`src/rtl/contador_updown_param.sv`:
```
// Parametrised up/down/bounce counter with runtime limits, synchronous load,
// registered wrap/turn event pulses and a limit-error flag.
module contador_updown_param #(
  parameter int               WIDTH     = 4,
  parameter logic [WIDTH-1:0] RESET_VAL = '0
) (
  input  logic             clock,
  input  logic             reset,
  input  logic             enable,
  input  logic             load,
  input  logic [WIDTH-1:0] load_value,
  input  logic [1:0]       mode,
  input  logic [WIDTH-1:0] lo_limit,
  input  logic [WIDTH-1:0] hi_limit,
  output logic [WIDTH-1:0] cont,
  output logic             dir,
  output logic             wrap,
  output logic             turn,
  output logic             limit_err
);

  localparam logic [1:0] MODE_UP     = 2'b00;
  localparam logic [1:0] MODE_DOWN   = 2'b01;
  localparam logic [1:0] MODE_BOUNCE = 2'b10;
  localparam logic [1:0] MODE_HOLD   = 2'b11;

  logic [WIDTH-1:0] cont_q, cont_d;
  logic             dir_q, dir_d;
  logic             wrap_q, wrap_d;
  logic             turn_q, turn_d;
  logic             limit_err_q, limit_err_d;

  logic             eff_up;
  logic             in_range;
  logic             at_hi;
  logic             at_lo;
  logic             single_point;

  always_comb begin
    eff_up       = (mode == MODE_UP) ? 1'b1 : ((mode == MODE_DOWN) ? 1'b0 : dir_q);
    in_range     = (cont_q >= lo_limit) && (cont_q <= hi_limit);
    at_hi        = (cont_q == hi_limit);
    at_lo        = (cont_q == lo_limit);
    single_point = (lo_limit == hi_limit);
  end

  // Priority: load, then an inverted limit window, then enable/mode.
  always_comb begin
    cont_d      = cont_q;
    dir_d       = dir_q;
    wrap_d      = 1'b0;
    turn_d      = 1'b0;
    limit_err_d = (lo_limit > hi_limit);

    if (load) begin
      cont_d = load_value;
    end else if (limit_err_d || !enable || (mode == MODE_HOLD)) begin
      cont_d = cont_q;
    end else if (!in_range || single_point) begin
      // Snap back into the window from the side we are travelling towards.
      cont_d = eff_up ? lo_limit : hi_limit;
      dir_d  = eff_up;
    end else begin
      case (mode)
        MODE_UP: begin
          dir_d = 1'b1;
          if (at_hi) begin
            cont_d = lo_limit;
            wrap_d = 1'b1;
          end else begin
            cont_d = cont_q + 1'b1;
          end
        end
        MODE_DOWN: begin
          dir_d = 1'b0;
          if (at_lo) begin
            cont_d = hi_limit;
            wrap_d = 1'b1;
          end else begin
            cont_d = cont_q - 1'b1;
          end
        end
        MODE_BOUNCE: begin
          if (dir_q) begin
            if (at_hi) begin
              cont_d = hi_limit - 1'b1;
              dir_d  = 1'b0;
              turn_d = 1'b1;
            end else begin
              cont_d = cont_q + 1'b1;
            end
          end else begin
            if (at_lo) begin
              cont_d = lo_limit + 1'b1;
              dir_d  = 1'b1;
              turn_d = 1'b1;
            end else begin
              cont_d = cont_q - 1'b1;
            end
          end
        end
        default: begin
          cont_d = cont_q;
        end
      endcase
    end
  end

  always_ff @(posedge clock or negedge reset) begin
    if (!reset) begin
      cont_q      <= RESET_VAL;
      dir_q       <= 1'b1;
      wrap_q      <= 1'b0;
      turn_q      <= 1'b0;
      limit_err_q <= 1'b0;
    end else begin
      cont_q      <= cont_d;
      dir_q       <= dir_d;
      wrap_q      <= wrap_d;
      turn_q      <= turn_d;
      limit_err_q <= limit_err_d;
    end
  end

  assign cont      = cont_q;
  assign dir       = dir_q;
  assign wrap      = wrap_q;
  assign turn      = turn_q;
  assign limit_err = limit_err_q;

endmodule

```
`config.mk`:
```
export PLATFORM = asap7
export DESIGN_NAME = contador_updown_param
export DESIGN_NICKNAME = d
export VERILOG_FILES = /design/src/rtl/contador_updown_param.sv
export SDC_FILE = /design/constraint.sdc
export NUM_CORES = 1
export LEC_CHECK = 0
export BUFFER_PORTS_ARGS = -buffer_cell BUFx2_ASAP7_75t_R
export CAP_MARGIN = 20
export CELL_PAD_IN_SITES_DETAIL_PLACEMENT = 0
export CELL_PAD_IN_SITES_GLOBAL_PLACEMENT = 1
export CORE_MARGIN = 1.2
export CORE_UTILIZATION = 30
export CORNER = BC
export CTS_CLUSTER_DIAMETER = 5
export DETAILED_ROUTE_END_ITERATION = 8
export PLACE_DENSITY_LB_ADDON = 0.2
export SLEW_MARGIN = 10
export SYNTH_ARGS = -nofsm -noshare
export SYNTH_HDL_FRONTEND = slang
export SYNTH_SLANG_ARGS = --single-unit
```
`constraint.sdc`:
```
# times in ps, capacitances in fF
create_clock -name clock -period 490 [get_ports clock]
set_input_delay 24.5 -clock clock [delete_from_list [all_inputs] [get_ports clock]]
set_output_delay 24.5 -clock clock [all_outputs]
set_load 5 [all_outputs]
```
`asap7_excerpts/config.mk`:
```
# Some lines of asap7/config.mk
# The design's config.mk overrides what is set with ?=.
export DONT_USE_CELLS          = *x1p*_ASAP7* *xp*_ASAP7*
export DONT_USE_CELLS          += SDF* ICG*
export PLACE_DENSITY ?= 0.60
export MIN_ROUTING_LAYER       ?= M2
export MIN_CLK_ROUTING_LAYER   ?= M4
export MAX_ROUTING_LAYER       ?= M7
```
`asap7_excerpts/tech.lef`:
```
# Some lines of asap7/lef/asap7_tech_1x_201209.lef
LAYER M2
  TYPE ROUTING ;
  DIRECTION HORIZONTAL ;
  WIDTH 0.018 ;
  PITCH 0.045 0.036 ;
END M2
LAYER M3
  TYPE ROUTING ;
  DIRECTION VERTICAL ;
  PITCH 0.036 ;
  WIDTH 0.018 ;
END M3
LAYER M4
  TYPE ROUTING ;
  DIRECTION HORIZONTAL ;
  PITCH 0.048 ;
  WIDTH 0.024 ;
END M4
LAYER M5
  TYPE ROUTING ;
  DIRECTION VERTICAL ;
  PITCH 0.048 ;
  WIDTH 0.024 ;
END M5
LAYER M6
  TYPE ROUTING ;
  DIRECTION HORIZONTAL ;
  PITCH 0.064 ;
  WIDTH 0.032 ;
END M6
LAYER M7
  TYPE ROUTING ;
  DIRECTION VERTICAL ;
  PITCH 0.064 ;
  WIDTH 0.032 ;
  TYPE ROUTING ;
  DIRECTION VERTICAL ;
END M7
# Some lines of asap7/lef/asap7sc7p5t_28_R_1x_220121a.lef
SITE asap7sc7p5t
  CLASS CORE ;
  SIZE 0.054 BY 0.270 ;
END asap7sc7p5t
```
`asap7_excerpts/setRC.tcl`:
```
# Some lines of asap7/setRC.tcl
# Resistance in kohm and capacitance in fF, per um of wire. Final timing uses extracted values instead.
set_layer_rc -layer M2 -resistance 4.62311E-02 -capacitance 1.84542E-01
set_layer_rc -layer M3 -resistance 3.63251E-02 -capacitance 1.53955E-01
set_layer_rc -layer M4 -resistance 2.03083E-02 -capacitance 1.89434E-01
set_layer_rc -layer M5 -resistance 1.93005E-02 -capacitance 1.71593E-01
set_layer_rc -layer M6 -resistance 1.18619E-02 -capacitance 1.76146E-01
set_layer_rc -layer M7 -resistance 1.25311E-02 -capacitance 1.47030E-01
set_wire_rc -signal -resistance 3.23151E-02 -capacitance 1.73323E-01
set_wire_rc -clock -resistance 5.13971E-02 -capacitance 1.44549E-01
```
`asap7_excerpts/cells.lib`:
```
/* Parts of the Liberty data used for synthesis and timing (excerpt, values as in the source). It
   holds, for a selection of cell families, the type with the most total area after synthesis of run
   1. Some cells of the worst setup path after layout of run 1 are included. Delay tables are given
   for some arcs of that path, cut to the rows and columns near its slews and loads. Where several
   tables fit an arc's edges, the slowest sets its delay; tables that set no delay on this path are
   left out. Units and nominal conditions, the same in each file, are given once. Other cells,
   attributes and tables are omitted. */
/* asap7/lib/NLDM/asap7sc7p5t_AO_RVT_FF_nldm_211120.lib.gz */
library (asap7sc7p5t_AO_RVT_FF_nldm_211120) {
  delay_model : table_lookup;
  capacitive_load_unit (1,ff);
  leakage_power_unit : "1pW";
  time_unit : "1ps";
  voltage_unit : "1V";
  nom_temperature : 0;
  nom_voltage : 0.77;
  operating_conditions (PVT_0P77V_0C) {
    process : 1;
    temperature : 0;
    voltage : 0.77;
  }
  lu_table_template (delay_template_7x7_x1) {
    variable_1 : input_net_transition;
    variable_2 : total_output_net_capacitance;
  }
  cell (AO21x1_ASAP7_75t_R) {
    area : 0.08748;
    leakage_power () {
      value : 82.0151;
    }
    pin (Y) {
      direction : output;
      function : "(A1 * A2) + (B)";
      max_capacitance : 46.08;
    }
    pin (A1) {
      direction : input;
      capacitance : 0.620008;
    }
    pin (A2) {
      direction : input;
      capacitance : 0.634173;
    }
    pin (B) {
      direction : input;
      capacitance : 0.634463;
    }
  }
  cell (AO221x1_ASAP7_75t_R) {
    area : 0.1458;
    pin (Y) {
      direction : output;
      function : "(A1 * A2) + (B1 * B2) + (C)";
      max_capacitance : 46.08;
      timing () {
        related_pin : "B1";
        timing_sense : positive_unate;
        timing_type : combinational;
        when : "(A1 * !A2 * B2 * !C)";
        cell_fall (delay_template_7x7_x1) {
          index_1 ("5, 10, 20");
          index_2 ("0.72, 1.44");
          values ( \
            "18.9433, 21.4987", \
            "20.1739, 22.728", \
            "22.983, 25.516" \
          );
        }
      }
    }
    pin (A1) {
      direction : input;
      capacitance : 0.524398;
    }
    pin (A2) {
      direction : input;
      capacitance : 0.490212;
    }
    pin (B1) {
      direction : input;
      capacitance : 0.570435;
    }
    pin (B2) {
      direction : input;
      capacitance : 0.537586;
    }
    pin (C) {
      direction : input;
      capacitance : 0.534412;
    }
  }
}
/* asap7/lib/NLDM/asap7sc7p5t_SIMPLE_RVT_FF_nldm_211120.lib.gz */
library (asap7sc7p5t_SIMPLE_RVT_FF_nldm_250407) {
  lu_table_template (delay_template_7x7) {
    variable_1 : input_net_transition;
    variable_2 : total_output_net_capacitance;
  }
  cell (AND2x2_ASAP7_75t_R) {
    area : 0.08748;
    cell_leakage_power : 91.3895;
    leakage_power () {
      value : 91.3895;
    }
    pin (Y) {
      direction : output;
      function : "(A * B)";
      max_capacitance : 92.16;
    }
    pin (A) {
      direction : input;
      capacitance : 0.565527;
    }
    pin (B) {
      direction : input;
      capacitance : 0.577011;
    }
  }
  cell (MAJx2_ASAP7_75t_R) {
    area : 0.13122;
    pin (Y) {
      direction : output;
      function : "(A * B) + (A * C) + (B * C)";
      max_capacitance : 92.16;
      timing () {
        related_pin : "C";
        timing_sense : positive_unate;
        timing_type : combinational;
        when : "(!A * B)";
        cell_fall (delay_template_7x7) {
          index_1 ("40, 80");
          index_2 ("1.44, 2.88");
          values ( \
            "27.2151, 29.8201", \
            "32.8908, 35.6421" \
          );
        }
      }
    }
    pin (A) {
      direction : input;
      capacitance : 0.660089;
    }
    pin (B) {
      direction : input;
      capacitance : 1.2507;
    }
    pin (C) {
      direction : input;
      capacitance : 1.07706;
    }
  }
  cell (OR4x1_ASAP7_75t_R) {
    area : 0.10206;
    pin (Y) {
      direction : output;
      function : "(A) + (B) + (C) + (D)";
      max_capacitance : 46.08;
      timing () {
        related_pin : "C";
        timing_sense : positive_unate;
        timing_type : combinational;
        cell_fall (delay_template_7x7) {
          index_1 ("10, 20, 40");
          index_2 ("5.76, 11.52");
          values ( \
            "41.4054, 55.5268", \
            "43.1719, 57.2928", \
            "46.3987, 60.5524" \
          );
        }
      }
    }
    pin (A) {
      direction : input;
      capacitance : 0.65693;
    }
    pin (B) {
      direction : input;
      capacitance : 0.613645;
    }
    pin (C) {
      direction : input;
      capacitance : 0.612334;
    }
    pin (D) {
      direction : input;
      capacitance : 0.630443;
    }
  }
  cell (XNOR2x1_ASAP7_75t_R) {
    area : 0.17496;
    pin (Y) {
      direction : output;
      function : "(A * B) + (!A * !B)";
      max_capacitance : 46.08;
      timing () {
        related_pin : "B";
        timing_sense : positive_unate;
        timing_type : combinational;
        when : "A";
        cell_fall (delay_template_7x7) {
          index_1 ("80, 160");
          index_2 ("0.72, 1.44, 2.88");
          values ( \
            "27.6138, 29.4802, 32.7527", \
            "35.854, 37.8868, 41.3263" \
          );
        }
      }
    }
    pin (A) {
      direction : input;
      capacitance : 1.68122;
    }
    pin (B) {
      direction : input;
      capacitance : 1.69924;
    }
  }
  cell (XOR2x2_ASAP7_75t_R) {
    area : 0.16038;
    cell_leakage_power : 157.72;
    leakage_power () {
      value : 157.72;
    }
    pin (Y) {
      direction : output;
      function : "(A * !B) + (!A * B)";
      max_capacitance : 92.16;
    }
    pin (A) {
      direction : input;
      capacitance : 0.995826;
    }
    pin (B) {
      direction : input;
      capacitance : 1.08174;
    }
  }
}
/* asap7/lib/NLDM/asap7sc7p5t_SEQ_RVT_FF_nldm_220123.lib */
library (asap7sc7p5t_SEQ_RVT_FF_nldm_220123) {
  lu_table_template (delay_template_7x7) {
    variable_1 : input_net_transition;
    variable_2 : total_output_net_capacitance;
  }
  cell (DFFASRHQNx1_ASAP7_75t_R) {
    area : 0.37908;
    leakage_power () {
      value : 190.671;
    }
    pin (QN) {
      direction : output;
      function : "IQN";
      max_capacitance : 46.08;
      timing () {
        related_pin : "CLK";
        timing_sense : non_unate;
        timing_type : rising_edge;
        cell_fall (delay_template_7x7) {
          index_1 ("10, 20, 40");
          index_2 ("5.76, 11.52, 23.04, 46.08");
          values ( \
            "57.9249, 73.4601, 101.169, 154.744", \
            "60.73, 76.2625, 103.966, 157.508", \
            "64.8754, 80.4174, 108.155, 161.747" \
          );
        }
      }
    }
    pin (CLK) {
      direction : input;
      capacitance : 0.503152;
    }
    pin (D) {
      direction : input;
      capacitance : 0.623429;
    }
    pin (RESETN) {
      direction : input;
      capacitance : 0.802909;
    }
    pin (SETN) {
      direction : input;
      capacitance : 1.16446;
    }
    ff (IQN,IQNN) {
      clear : "!SETN";
      clocked_on : "CLK";
      next_state : "!D";
      preset : "!RESETN";
    }
  }
}
```
* Use of the excerpt's cells after synthesis of run 1
Instances and area:
- DFFASRHQNx1 | count 8, area of all instances 3.033 µm²
- AND2x2 | count 25, area of all instances 2.187 µm²
- XOR2x2 | count 10, area of all instances 1.604 µm²
- XNOR2x1 | count 7, area of all instances 1.225 µm²
- AO21x1 | count 12, area of all instances 1.050 µm²
- MAJx2 | count 5, area of all instances 0.656 µm²
- AO221x1 | count 4, area of all instances 0.583 µm²
- OR4x1 | count 5, area of all instances 0.510 µm²
- types not in the excerpt (31) | count 110, area of all instances 11.956 µm²
- total | count 186, area of all instances 22.803 µm²

* Slew, load and delay along the final worst setup path of run 1
Extracted parasitics: loads include the wires, and delays are computed at the effective capacitance, not at the whole load.
Start of the path: path kind register to register, launch clock arrival 28.0 ps
Arc by arc:
- DFFASRHQNx1 | pins CLK->QN, edges rise->fall, wire delay to the input 0.0 ps, slew at the input 12.2 ps, load 15.79 fF, arc delay 81.9 ps
- XNOR2x1 | pins B->Y, edges fall->fall, wire delay to the input 4.0 ps, slew at the input 94.8 ps, load 0.66 fF, arc delay 29.0 ps
- OR4x1 | pins C->Y, edges fall->fall, wire delay to the input 0.0 ps, slew at the input 19.6 ps, load 8.88 fF, arc delay 50.1 ps
- MAJx2 | pins C->Y, edges fall->fall, wire delay to the input 1.5 ps, slew at the input 52.6 ps, load 0.88 fF, arc delay 28.0 ps
- AO32x1 | pins B1->Y, edges fall->fall, wire delay to the input 0.1 ps, slew at the input 7.9 ps, load 0.68 fF, arc delay 21.0 ps
- OR3x1 | pins B->Y, edges fall->fall, wire delay to the input 0.0 ps, slew at the input 10.2 ps, load 1.06 fF, arc delay 21.5 ps
- AO221x1 | pins B1->Y, edges fall->fall, wire delay to the input 0.1 ps, slew at the input 10.6 ps, load 1.00 fF, arc delay 21.3 ps
End of the path: arrival time 286.7 ps, required time 514.6 ps, path slack 227.8 ps

==> results_dict.tcl, run 1 <==
set metrics [dict create \
    fp.dieH_um 11.1 \
    drv_cap 0 \
    synth_top_area_share_pct 13.3 \
    worstPathRequired_ps 515 \
    total_leakage_power_uw 0.0161 \
    cts_tree "built" \
    layout_commonest_cell "BUFx2" \
    ys_async_sr_fraction_pct 100 \
    synth.yosys.seq_area_share_pct 13.3 \
    avgRoutedWirePerCell_um 1.96 \
    dpl.hpwl_um 411 \
    stdcell_count 270 \
    htree_levels 1 \
    die_w_um 11.1 \
    drt_first_pass_iters 2 \
    portBuffers 25 \
    synth_top_cell_by_area "DFFASRHQNx1" \
    layout_area_overhead_pct 10.2 \
    worst_hold_path_type "in -> async" \
    detail_route.iter0.violations 54 \
    category_of_the_worst_setup_path_launch_point "flop" \
    grt_pass1_vias 1566 \
    timing.max_slew.rel_slack_pct 66.0 \
    power.ir.vdd_worst_v 0.00120 \
    critical_path_arrival_ps 287 \
    worst-setup-path-type "reg -> reg" \
    fillerInstances 382 \
    layout-drive-gt1-share_pct 51.0 \
    period_minus_slack_ps 262 \
    dpl.cell_count 266 \
    route.vias.total 1712 \
    synth.distinct_cells 39 \
    grt_setup_unrepaired "false" \
    power.net_switching_uw 72.8 \
    largest_cells_by_area_after_synthesis "DFFASRHQNx1 (13%), AND2x2 (9.6%), XOR2x2 (7.0%)" \
    endpoint_kind "flop" \
    vias_per_cell 6.34 \
    layout_common_cells "BUFx2 (29), AND2x2 (25), INVx1 (15)" \
    grt_overflow 0 \
    netSwitchingFraction_pct 44.1 \
    clock_tree.root_cell "BUFx2" \
    design.final.nets 228 \
    drt-total-wl_um 529 \
    power.clock.fraction_pct 10.3 \
    post-route-period-util_pct 53.5 \
    netlist_area_um2 22.8 \
    row_count 31 \
    synth-seq-cells 8 \
    gpl.final_weighted_congestion 0.557 \
    run_status "finished, final reports clean" \
    grt_start_max_net_pins 15 \
    numCtsBuffers 3 \
    timing_worst_slew_pin_value_ps 109 \
    post_cts.repair.setup_buffers 0 \
    coreArea_um2 72.3 \
    synth_warnings 1 \
    maxClockFrequency_mhz 3810 \
    p_total_uw 165 \
    final-max-slew-violation-count 0 \
    r2r_slack_ps 228 \
    drc_errors 0 \
    effective_utilization_at_floorplan_pct 31.5 \
    final.setup_skew_ps 1.39 \
    ioPinCount 26 \
    syn_area_per_cell_um2 0.123 \
    track_usage_pct 5.18 \
    design.die.area_um2 124 \
    timing.final.setup_violations 0 \
    synth_ff_type "DFFASRHQNx1" \
    numClockSinks 8 \
    drtAntennaViolNets 0 \
    final.setup.tns_ps 0 \
    power.sequential.fraction_pct 21.4 \
    hold_viol_final 0 \
    grt_pass1_wl_um 816 \
    clock_latency_at_the_later_pin_of_the_worst_skew_pair_ps 28 \
    ctsLongestPathBuffers 2 \
    path_max_fanout 12 \
    power_density_nw_per_um2 6570 \
    antenna_cells 0 \
    clkTransAtPathRegs_ps 12 \
    gate_power_share_pct 68.3 \
    netlist_instances 186 \
    power_report.internal_total_uw 92.2 \
]
sequential cells by signal (all words and copies together) (netlist names):
| name | cells |
|---|---|
| cont | 4 |
| dir | 1 |
| limit_err | 1 |
| turn | 1 |
| wrap | 1 |
path summary, 6_finish.rpt:
path / startpoint / depth (start not counted) / to
max in group asynchronous: reset / 2 / dir
max: cont[1] / 6 / cont[0]
min reg2reg: dir / 2 / turn
min in group clock: load_value[3] / 3 / cont[3]
min: reset / 2 / turn
max reg2reg: cont[1] / 6 / cont[0]
stage by stage:
step | hold slack [ps] | worst slack [ps] | util [%] | instance area (um2)
3_3_place_gp | 29.5 | 229 | 34.3 | 24.8
5_1_grt | 4.28 | 221 | 34.7 | 25.1
4_1_cts | 5.90 | 230 | 34.7 | 25.1
2_1_floorplan | -1.29 | 268 | - | 23.1
6_report | 5.14 | 228 | 34.7 | 25.1
3_5_place_dp | 29.4 | 231 | 34.3 | 24.8
final cells by class:
type | count | area (um2) | share of cell area (%)
Inverter | 15 | 0.656 | 2.61
Clock buffer | 3 | 0.219 | 0.871
Multi-Input combinational cell | 148 | 17.2 | 68.3
Timing Repair Buffer | 26 | 1.90 | 7.54
Sequential cell | 8 | 3.03 | 12.1
Tie cell | 8 | 0.350 | 1.39
Tap cell | 62 | 1.81 | 7.20
power by group through the flow:
stage / Combinational (uW) / Clock (uW) / Sequential [uW]
after floorplan: 111 / 0 / 28.3
after global placement: 114 / 0 / 35.9
after detailed placement: 113 / 0 / 35.6
after CTS: 113 / 17.2 / 35.3
after global routing: 118 / 18.0 / 35.9
final: 113 / 17.0 / 35.3
timing repair:
item	4_1_cts	5_1_grt
resized for setup	0	0
hold buffers	1	0
endpoints found under the hold margin	8	0
critical path, stage by stage, from the launching register on:
cell         delay, ps
DFFASRHQNx1         82
XNOR2x1             29
OR4x1               50
MAJx2               28
AO32x1              21
OR3x1               22
AO221x1             21
per-layer routing:
metal	wire, um	up-vias	global-route usage [%]
M7	0	-	0
M6	0	0	0
M5	17	0	1.58
M4	30	17	0.812
M3	246	79	10.3
M2	234	951	12.4
M1	-	665	-
Yosys cell counts (all sizes together), types with 6 or more instances:
library cell / count
INV: 15
OR4: 6
BUF: 14
XOR2: 12
AO21: 12
AND2: 25
OR2: 10
XNOR2: 15
NAND2: 7
AND3: 12
DFFASRHQN: 8
OA21: 10
kinds of logic (layout without fill, tap and decap cells):
group	count (synthesis)	in the layout	share of synthesized area, %
AOI/OAI and AO/OA	43	43	22.4
xor gates and xnor gates	27	27	19.6
adders and majority gates	5	5	2.88
buffers and inverters	29	44	11.3
DFF	8	8	13.3
other	1	8	0.192
and+or+nand+nor	73	73	30.4
Note: power is estimated with default switching activity, not from simulation.
==> run 2: changes to the inputs <==
==> constraint.sdc (replaced) <==
# times in ps, capacitances in fF
create_clock -name clock -period 235 [get_ports clock]
set_input_delay 11.75 -clock clock [delete_from_list [all_inputs] [get_ports clock]]
set_output_delay 11.75 -clock clock [all_outputs]
set_load 5 [all_outputs]
==> run 2 against run 1 <==
  * Hold slack worse by 0.90 ps
  * Core utilization is 1.5 points higher
  * Die area stayed put
  * Global-route usage is 0.31 points higher
  * Total power is 120% higher
  * Count of clock-buffer cells in the layout stayed put
  * Final cell count is 3.7% higher
==> results_dict.tcl, run 2 (synthesis results as in run 1) <==
set metrics [dict create \
    run_status "finished, final reports clean" \
    final.setup.tns_ps 0 \
    detail_route.iter0.violations 35 \
    period_minus_slack_ps 228 \
    power.ir.vdd_worst_v 0.00193 \
    path_max_fanout 10 \
    category_of_the_worst_setup_path_launch_point "flop" \
    final-max-slew-violation-count 0 \
    area.sequential_um2 3.03 \
    power.net_switching_uw 156 \
    drt_first_pass_iters 4 \
    worstPathRequired_ps 259 \
    fp.dieH_um 11.1 \
    grt_start_max_net_pins 12 \
    stdcell_count 280 \
    antenna_cells 0 \
    timing.max_slew.rel_slack_pct 78.4 \
    ctsLongestPathBuffers 2 \
    grt_pass1_vias 1622 \
    postLayoutCoreUtil_pct 36.3 \
    worst_hold_path_type "in -> async" \
    drc_errors 0 \
    endpoint_kind "flop" \
    final.setup_skew_ps 1.66 \
    multi_input_comb_area_um2 17.2 \
    hold_viol_final 0 \
    route.vias.total 1752 \
    total_leakage_power_uw 0.0171 \
    timing.critical_path.from "cont[0]" \
    gate_power_share_pct 74.7 \
    largest_register_ff_count 4 \
    layout-drive-gt1-share_pct 53.2 \
    drtAntennaViolNets 0 \
    effective_utilization_at_floorplan_pct 31.5 \
    power.clock.fraction_pct 9.9 \
    clock_latency_at_the_later_pin_of_the_worst_skew_pair_ps 28 \
    clkTransAtPathRegs_ps 12 \
    track_usage_pct 5.49 \
    avgRoutedWirePerCell_um 1.95 \
    row_count 31 \
    design.final.nets 238 \
    grt_pass1_wl_um 857 \
    timing.final.setup_violations 0 \
    power_density_nw_per_um2 13700 \
    grt_setup_unrepaired "false" \
    maxClockFrequency_mhz 4380 \
    dpl_cell_area_um2 25.7 \
    gpl.final_weighted_congestion 0.571 \
    die_w_um 11.1 \
    post-route-period-util_pct 97.2 \
    dpl.hpwl_um 428 \
    worstReg2RegStart "cont[0]" \
    netSwitchingFraction_pct 43.3 \
    layout_common_cells "BUFx2 (30), AND2x2 (25), INVx1 (15)" \
    design.die.area_um2 124 \
    coreArea_um2 72.3 \
    cts_tree "built" \
    dpl.cell_count 274 \
    numCtsBuffers 3 \
    vias_per_cell 6.26 \
    htree_levels 1 \
    grt_overflow 0 \
    timing_worst_slew_pin_value_ps 69.1 \
    layout_commonest_cell "BUFx2" \
    layout_area_overhead_pct 15.0 \
    critical_path_arrival_ps 252 \
    worst-setup-path-type "reg -> reg" \
    numClockSinks 8 \
    final_cell_area_um2 26.2 \
    portBuffers 25 \
    drv_cap 0 \
    fillerInstances 394 \
    ioPinCount 26 \
    power.sequential.fraction_pct 15.4 \
    power_report.internal_total_uw 204 \
    drt-total-wl_um 546 \
    hold-worst-slack_ps 4.23 \
    clock_tree.root_cell "BUFx2" \
]
==> run 2: path summary, 6_finish.rpt <==
path                            to  slack, ps  depth (start not counted)
max                        cont[3]          7                          8
min                        cont[0]          4                          3
max reg2reg                cont[3]          7                          8
min reg2reg                cont[0]         73                          3
max in group asynchronous      dir        209                          3
min in group clock         cont[0]         10                          3
==> run 2: critical path: stages (launching register included) <==
cell	delay [ps]
DFFASRHQNx1	43
BUFx6f	18
BUFx3	20
AND3x1	22
XNOR2x2	27
OR2x2	16
AO33x2	26
OR4x1	27
AO221x1	22
==> run 2: final cells by class <==
class / instances / area share [%]
multi-input cells: 148 / 65.5
flip-flops and latches: 8 / 11.6
repair buffers: 36 / 11.4
well taps: 62 / 6.90
inverters: 15 / 2.50
tie cells: 8 / 1.33
clock buffers: 3 / 0.834
==> run 2: timing repair <==
| action | CTS | global route |
|---|---|---|
| gates resized for setup | 0 | 0 |
| endpoints found under the setup margin | 0 | 2 |
| hold endpoints to repair | 8 | 0 |
| setup buffers | 0 | 1 |
| hold buffers | 2 | 0 |
==> run 2: through the flow <==
step	setup WS (ps)	total power [uW]
floorplan	13.3	291
global placement	1.38	324
detailed placement	1.88	323
CTS	0.118	359
global route	0.732	375
finish	6.68	360
==> run 2: power by group through the flow <==
| stage | registers (uW) | clock network [uW] | logic (uW) |
|---|---|---|---|
| after floorplan | 59.0 | 0 | 232 |
| after global placement | 58.1 | 0 | 266 |
| after detailed placement | 58.2 | 0 | 264 |
| after CTS | 57.4 | 36.3 | 266 |
| after global routing | 55.9 | 38.1 | 281 |
| final | 55.3 | 35.6 | 269 |
==> run 2: per-layer routing <==
metal	vias up	GRT usage, %	wire length (um)
M4	15	0.942	38
M3	87	9.96	246
M7	-	0	0
M5	0	1.68	18
M1	683	-	-
M6	0	0	0
M2	967	14.1	244
==> run 3: changes to the inputs <==
--- a/config.mk
+++ b/config.mk
@@ -9,6 +9,7 @@
 export CAP_MARGIN = 20
 export CELL_PAD_IN_SITES_DETAIL_PLACEMENT = 0
 export CELL_PAD_IN_SITES_GLOBAL_PLACEMENT = 1
+export CORE_ASPECT_RATIO = 0.75
 export CORE_MARGIN = 1.2
 export CORE_UTILIZATION = 30
 export CORNER = BC
==> constraint.sdc (replaced) <==
# times in ps, capacitances in fF
create_clock -name clock -period 190 [get_ports clock]
set_input_delay 9.5 -clock clock [delete_from_list [all_inputs] [get_ports clock]]
set_output_delay 9.5 -clock clock [all_outputs]
set_load 5 [all_outputs]
==> run 3 against run 2 <==
  * The run now ends with negative setup slack unresolved
  * Design area increased by 10%
  * Die area is 0.35% higher
  * Core utilization up 3.5 points
  * Highest routed layer unchanged
==> results_dict.tcl, run 3 (synthesis results as in run 1) <==
set metrics [dict create \
    run_status "finished, violations left" \
    violations "negative setup slack" \
    grt_pass1_wl_um 876 \
    dpl.cell_count 286 \
    grt_setup_unrepaired "true" \
    timing.critical_path.from "cont[1]" \
    timing.final.setup_violations 7 \
    layout-drive-gt1-share_pct 58.9 \
    numCtsBuffers 3 \
    avgRoutedWirePerCell_um 1.88 \
    timing.max_slew.rel_slack_pct 86.8 \
    category_of_the_worst_setup_path_launch_point "flop" \
    dpl.hpwl_um 461 \
    ioPinCount 26 \
    global_route.usage.m3_pct 10.0 \
    clock_tree.root_cell "BUFx2" \
    route.vias.total 1850 \
    layout_common_cells "BUFx2 (30), BUFx3 (28), AND2x2 (23)" \
    fp.dieH_um 9.95 \
    timing_worst_slew_pin_value_ps 42.3 \
    drv_cap 0 \
    htree_levels 1 \
    portBuffers 25 \
    layout_commonest_cell "BUFx2" \
    hold_viol_final 0 \
    die_w_um 12.5 \
    final.setup_skew_ps 1.16 \
    path_max_fanout 9 \
    vias_per_cell 6.17 \
    stdcell_count 300 \
    worstPathRequired_ps 213 \
    design.die.area_um2 124 \
    final-max-slew-violation-count 0 \
    worst_hold_path_type "in -> async" \
    critical_path_arrival_ps 241 \
    cp_top_family "simple AND/OR/NAND/NOR gates" \
    endpoint_kind "flop" \
    timing.critical_path.slowest_cell_delay_ps 42 \
    detail_route.iter0.violations 52 \
    grt_overflow 0 \
    period_minus_slack_ps 218 \
    final_critical_path_setup_slack_ps -27.7 \
    fillerInstances 393 \
    drt-total-wl_um 565 \
    r2r_slack_ps -28 \
    busiest_layer "M2" \
    crit_buf_inv 2 \
    numClockSinks 8 \
    global_route.usage.m2_pct 14.8 \
    layout_area_overhead_pct 27.0 \
    cpMaxStageDelayCell "DFFASRHQNx1" \
    gpl.final_weighted_congestion 0.559 \
    worst-setup-path-type "reg -> reg" \
    grt_start_max_net_pins 14 \
    effective_utilization_at_floorplan_pct 31.3 \
    post-route-period-util_pct 115 \
    maxClockFrequency_mhz 4590 \
    power_density_nw_per_um2 17000 \
    postLayoutCoreUtil_pct 39.8 \
    largest_register_ff_count 4 \
    hold-worst-slack_ps 1.94 \
    clock_latency_at_the_later_pin_of_the_worst_skew_pair_ps 27 \
    cp_cell_sequence "BUFx6f -> XNOR2x1 -> OR4x1 -> BUFx6f -> MAJx2 -> AO32x1 -> OR3x1 -> AO221x1" \
    power.ir.vdd_worst_v 0.00473 \
    drtAntennaViolNets 0 \
    coreArea_um2 72.8 \
    antenna_cells 0 \
    drc_errors 0 \
    worstReg2RegStart "cont[1]" \
    grt_pass1_vias 1746 \
    design.final.nets 266 \
    row_count 27 \
    clkTransAtPathRegs_ps 11 \
    track_usage_pct 5.61 \
    total_leakage_power_uw 0.0200 \
    drt_first_pass_iters 3 \
    cts_tree "built" \
    global_route.usage.m4_pct 0.525 \
    worst_path_most_repeated_cell "BUFx6f" \
    ctsLongestPathBuffers 2 \
]
[run 3: metrics by stage]
stage / instance area [um2] / total power [uW] / TNS, ps / setup slack [ps]
4_1_cts: 28.2 / 477 / -155 / -28.4
3_5_place_dp: 27.5 / 428 / -143 / -25.5
2_1_floorplan: 23.3 / 362 / -126 / -28.4
5_1_grt: 29.0 / 512 / -184 / -33.8
6_report: 29.0 / 492 / -149 / -27.7
3_3_place_gp: 27.5 / 430 / -148 / -25.9
[run 3: worst paths after layout]
kind | depth (start not counted) | end
max in group asynchronous | 3 | dir
max | 8 | cont[0]
min in group clock | 3 | cont[0]
min reg2reg | 3 | cont[3]
min | 3 | turn
max reg2reg | 8 | cont[0]
[run 3: where the power goes]
part           internal (uW)  leakage (uW)  switching, uW
logic                    208        0.0190            176
registers               60.3      0.000901           5.65
clock network           21.1      0.000130           21.0
total                    289        0.0200            202
[run 3: worst reg2reg max path: cells and delay by family (launching register included)]
family,cells,stage delay (ps)
xor gates and xnor gates,1,18
DFF,1,42
adders and majority gates,1,24
and+or+nand+nor,2,51
AOI/OAI and AO/OA,2,43
buffers and inverters,2,36
[run 3: final cells by class]
type / instances / area, um2 / share of cell area (%)
clock buffers: 3 / 0.219 / 0.755
inverters: 15 / 0.656 / 2.27
multi-input cells: 148 / 17.4 / 60.1
flip-flops and latches: 8 / 3.03 / 10.5
well taps: 54 / 1.57 / 5.44
tie cells: 8 / 0.350 / 1.21
repair buffers: 64 / 5.73 / 19.8
[run 3: what timing repair did]
item	in CTS	in global routing
gates resized for setup	2	2
endpoints found under the hold margin	8	0
hold buffers	2	0
setup buffers	2	7
cloned	0	0
setup endpoints to repair	7	7
pin swaps	0	5
[run 3: per-layer routing]
metal  routed length (um)  vias up
M2                    263     1018
M6                      0        0
M5                     21        0
M4                     30       20
M3                    249       71
M1                      -      741
M7                      0        -
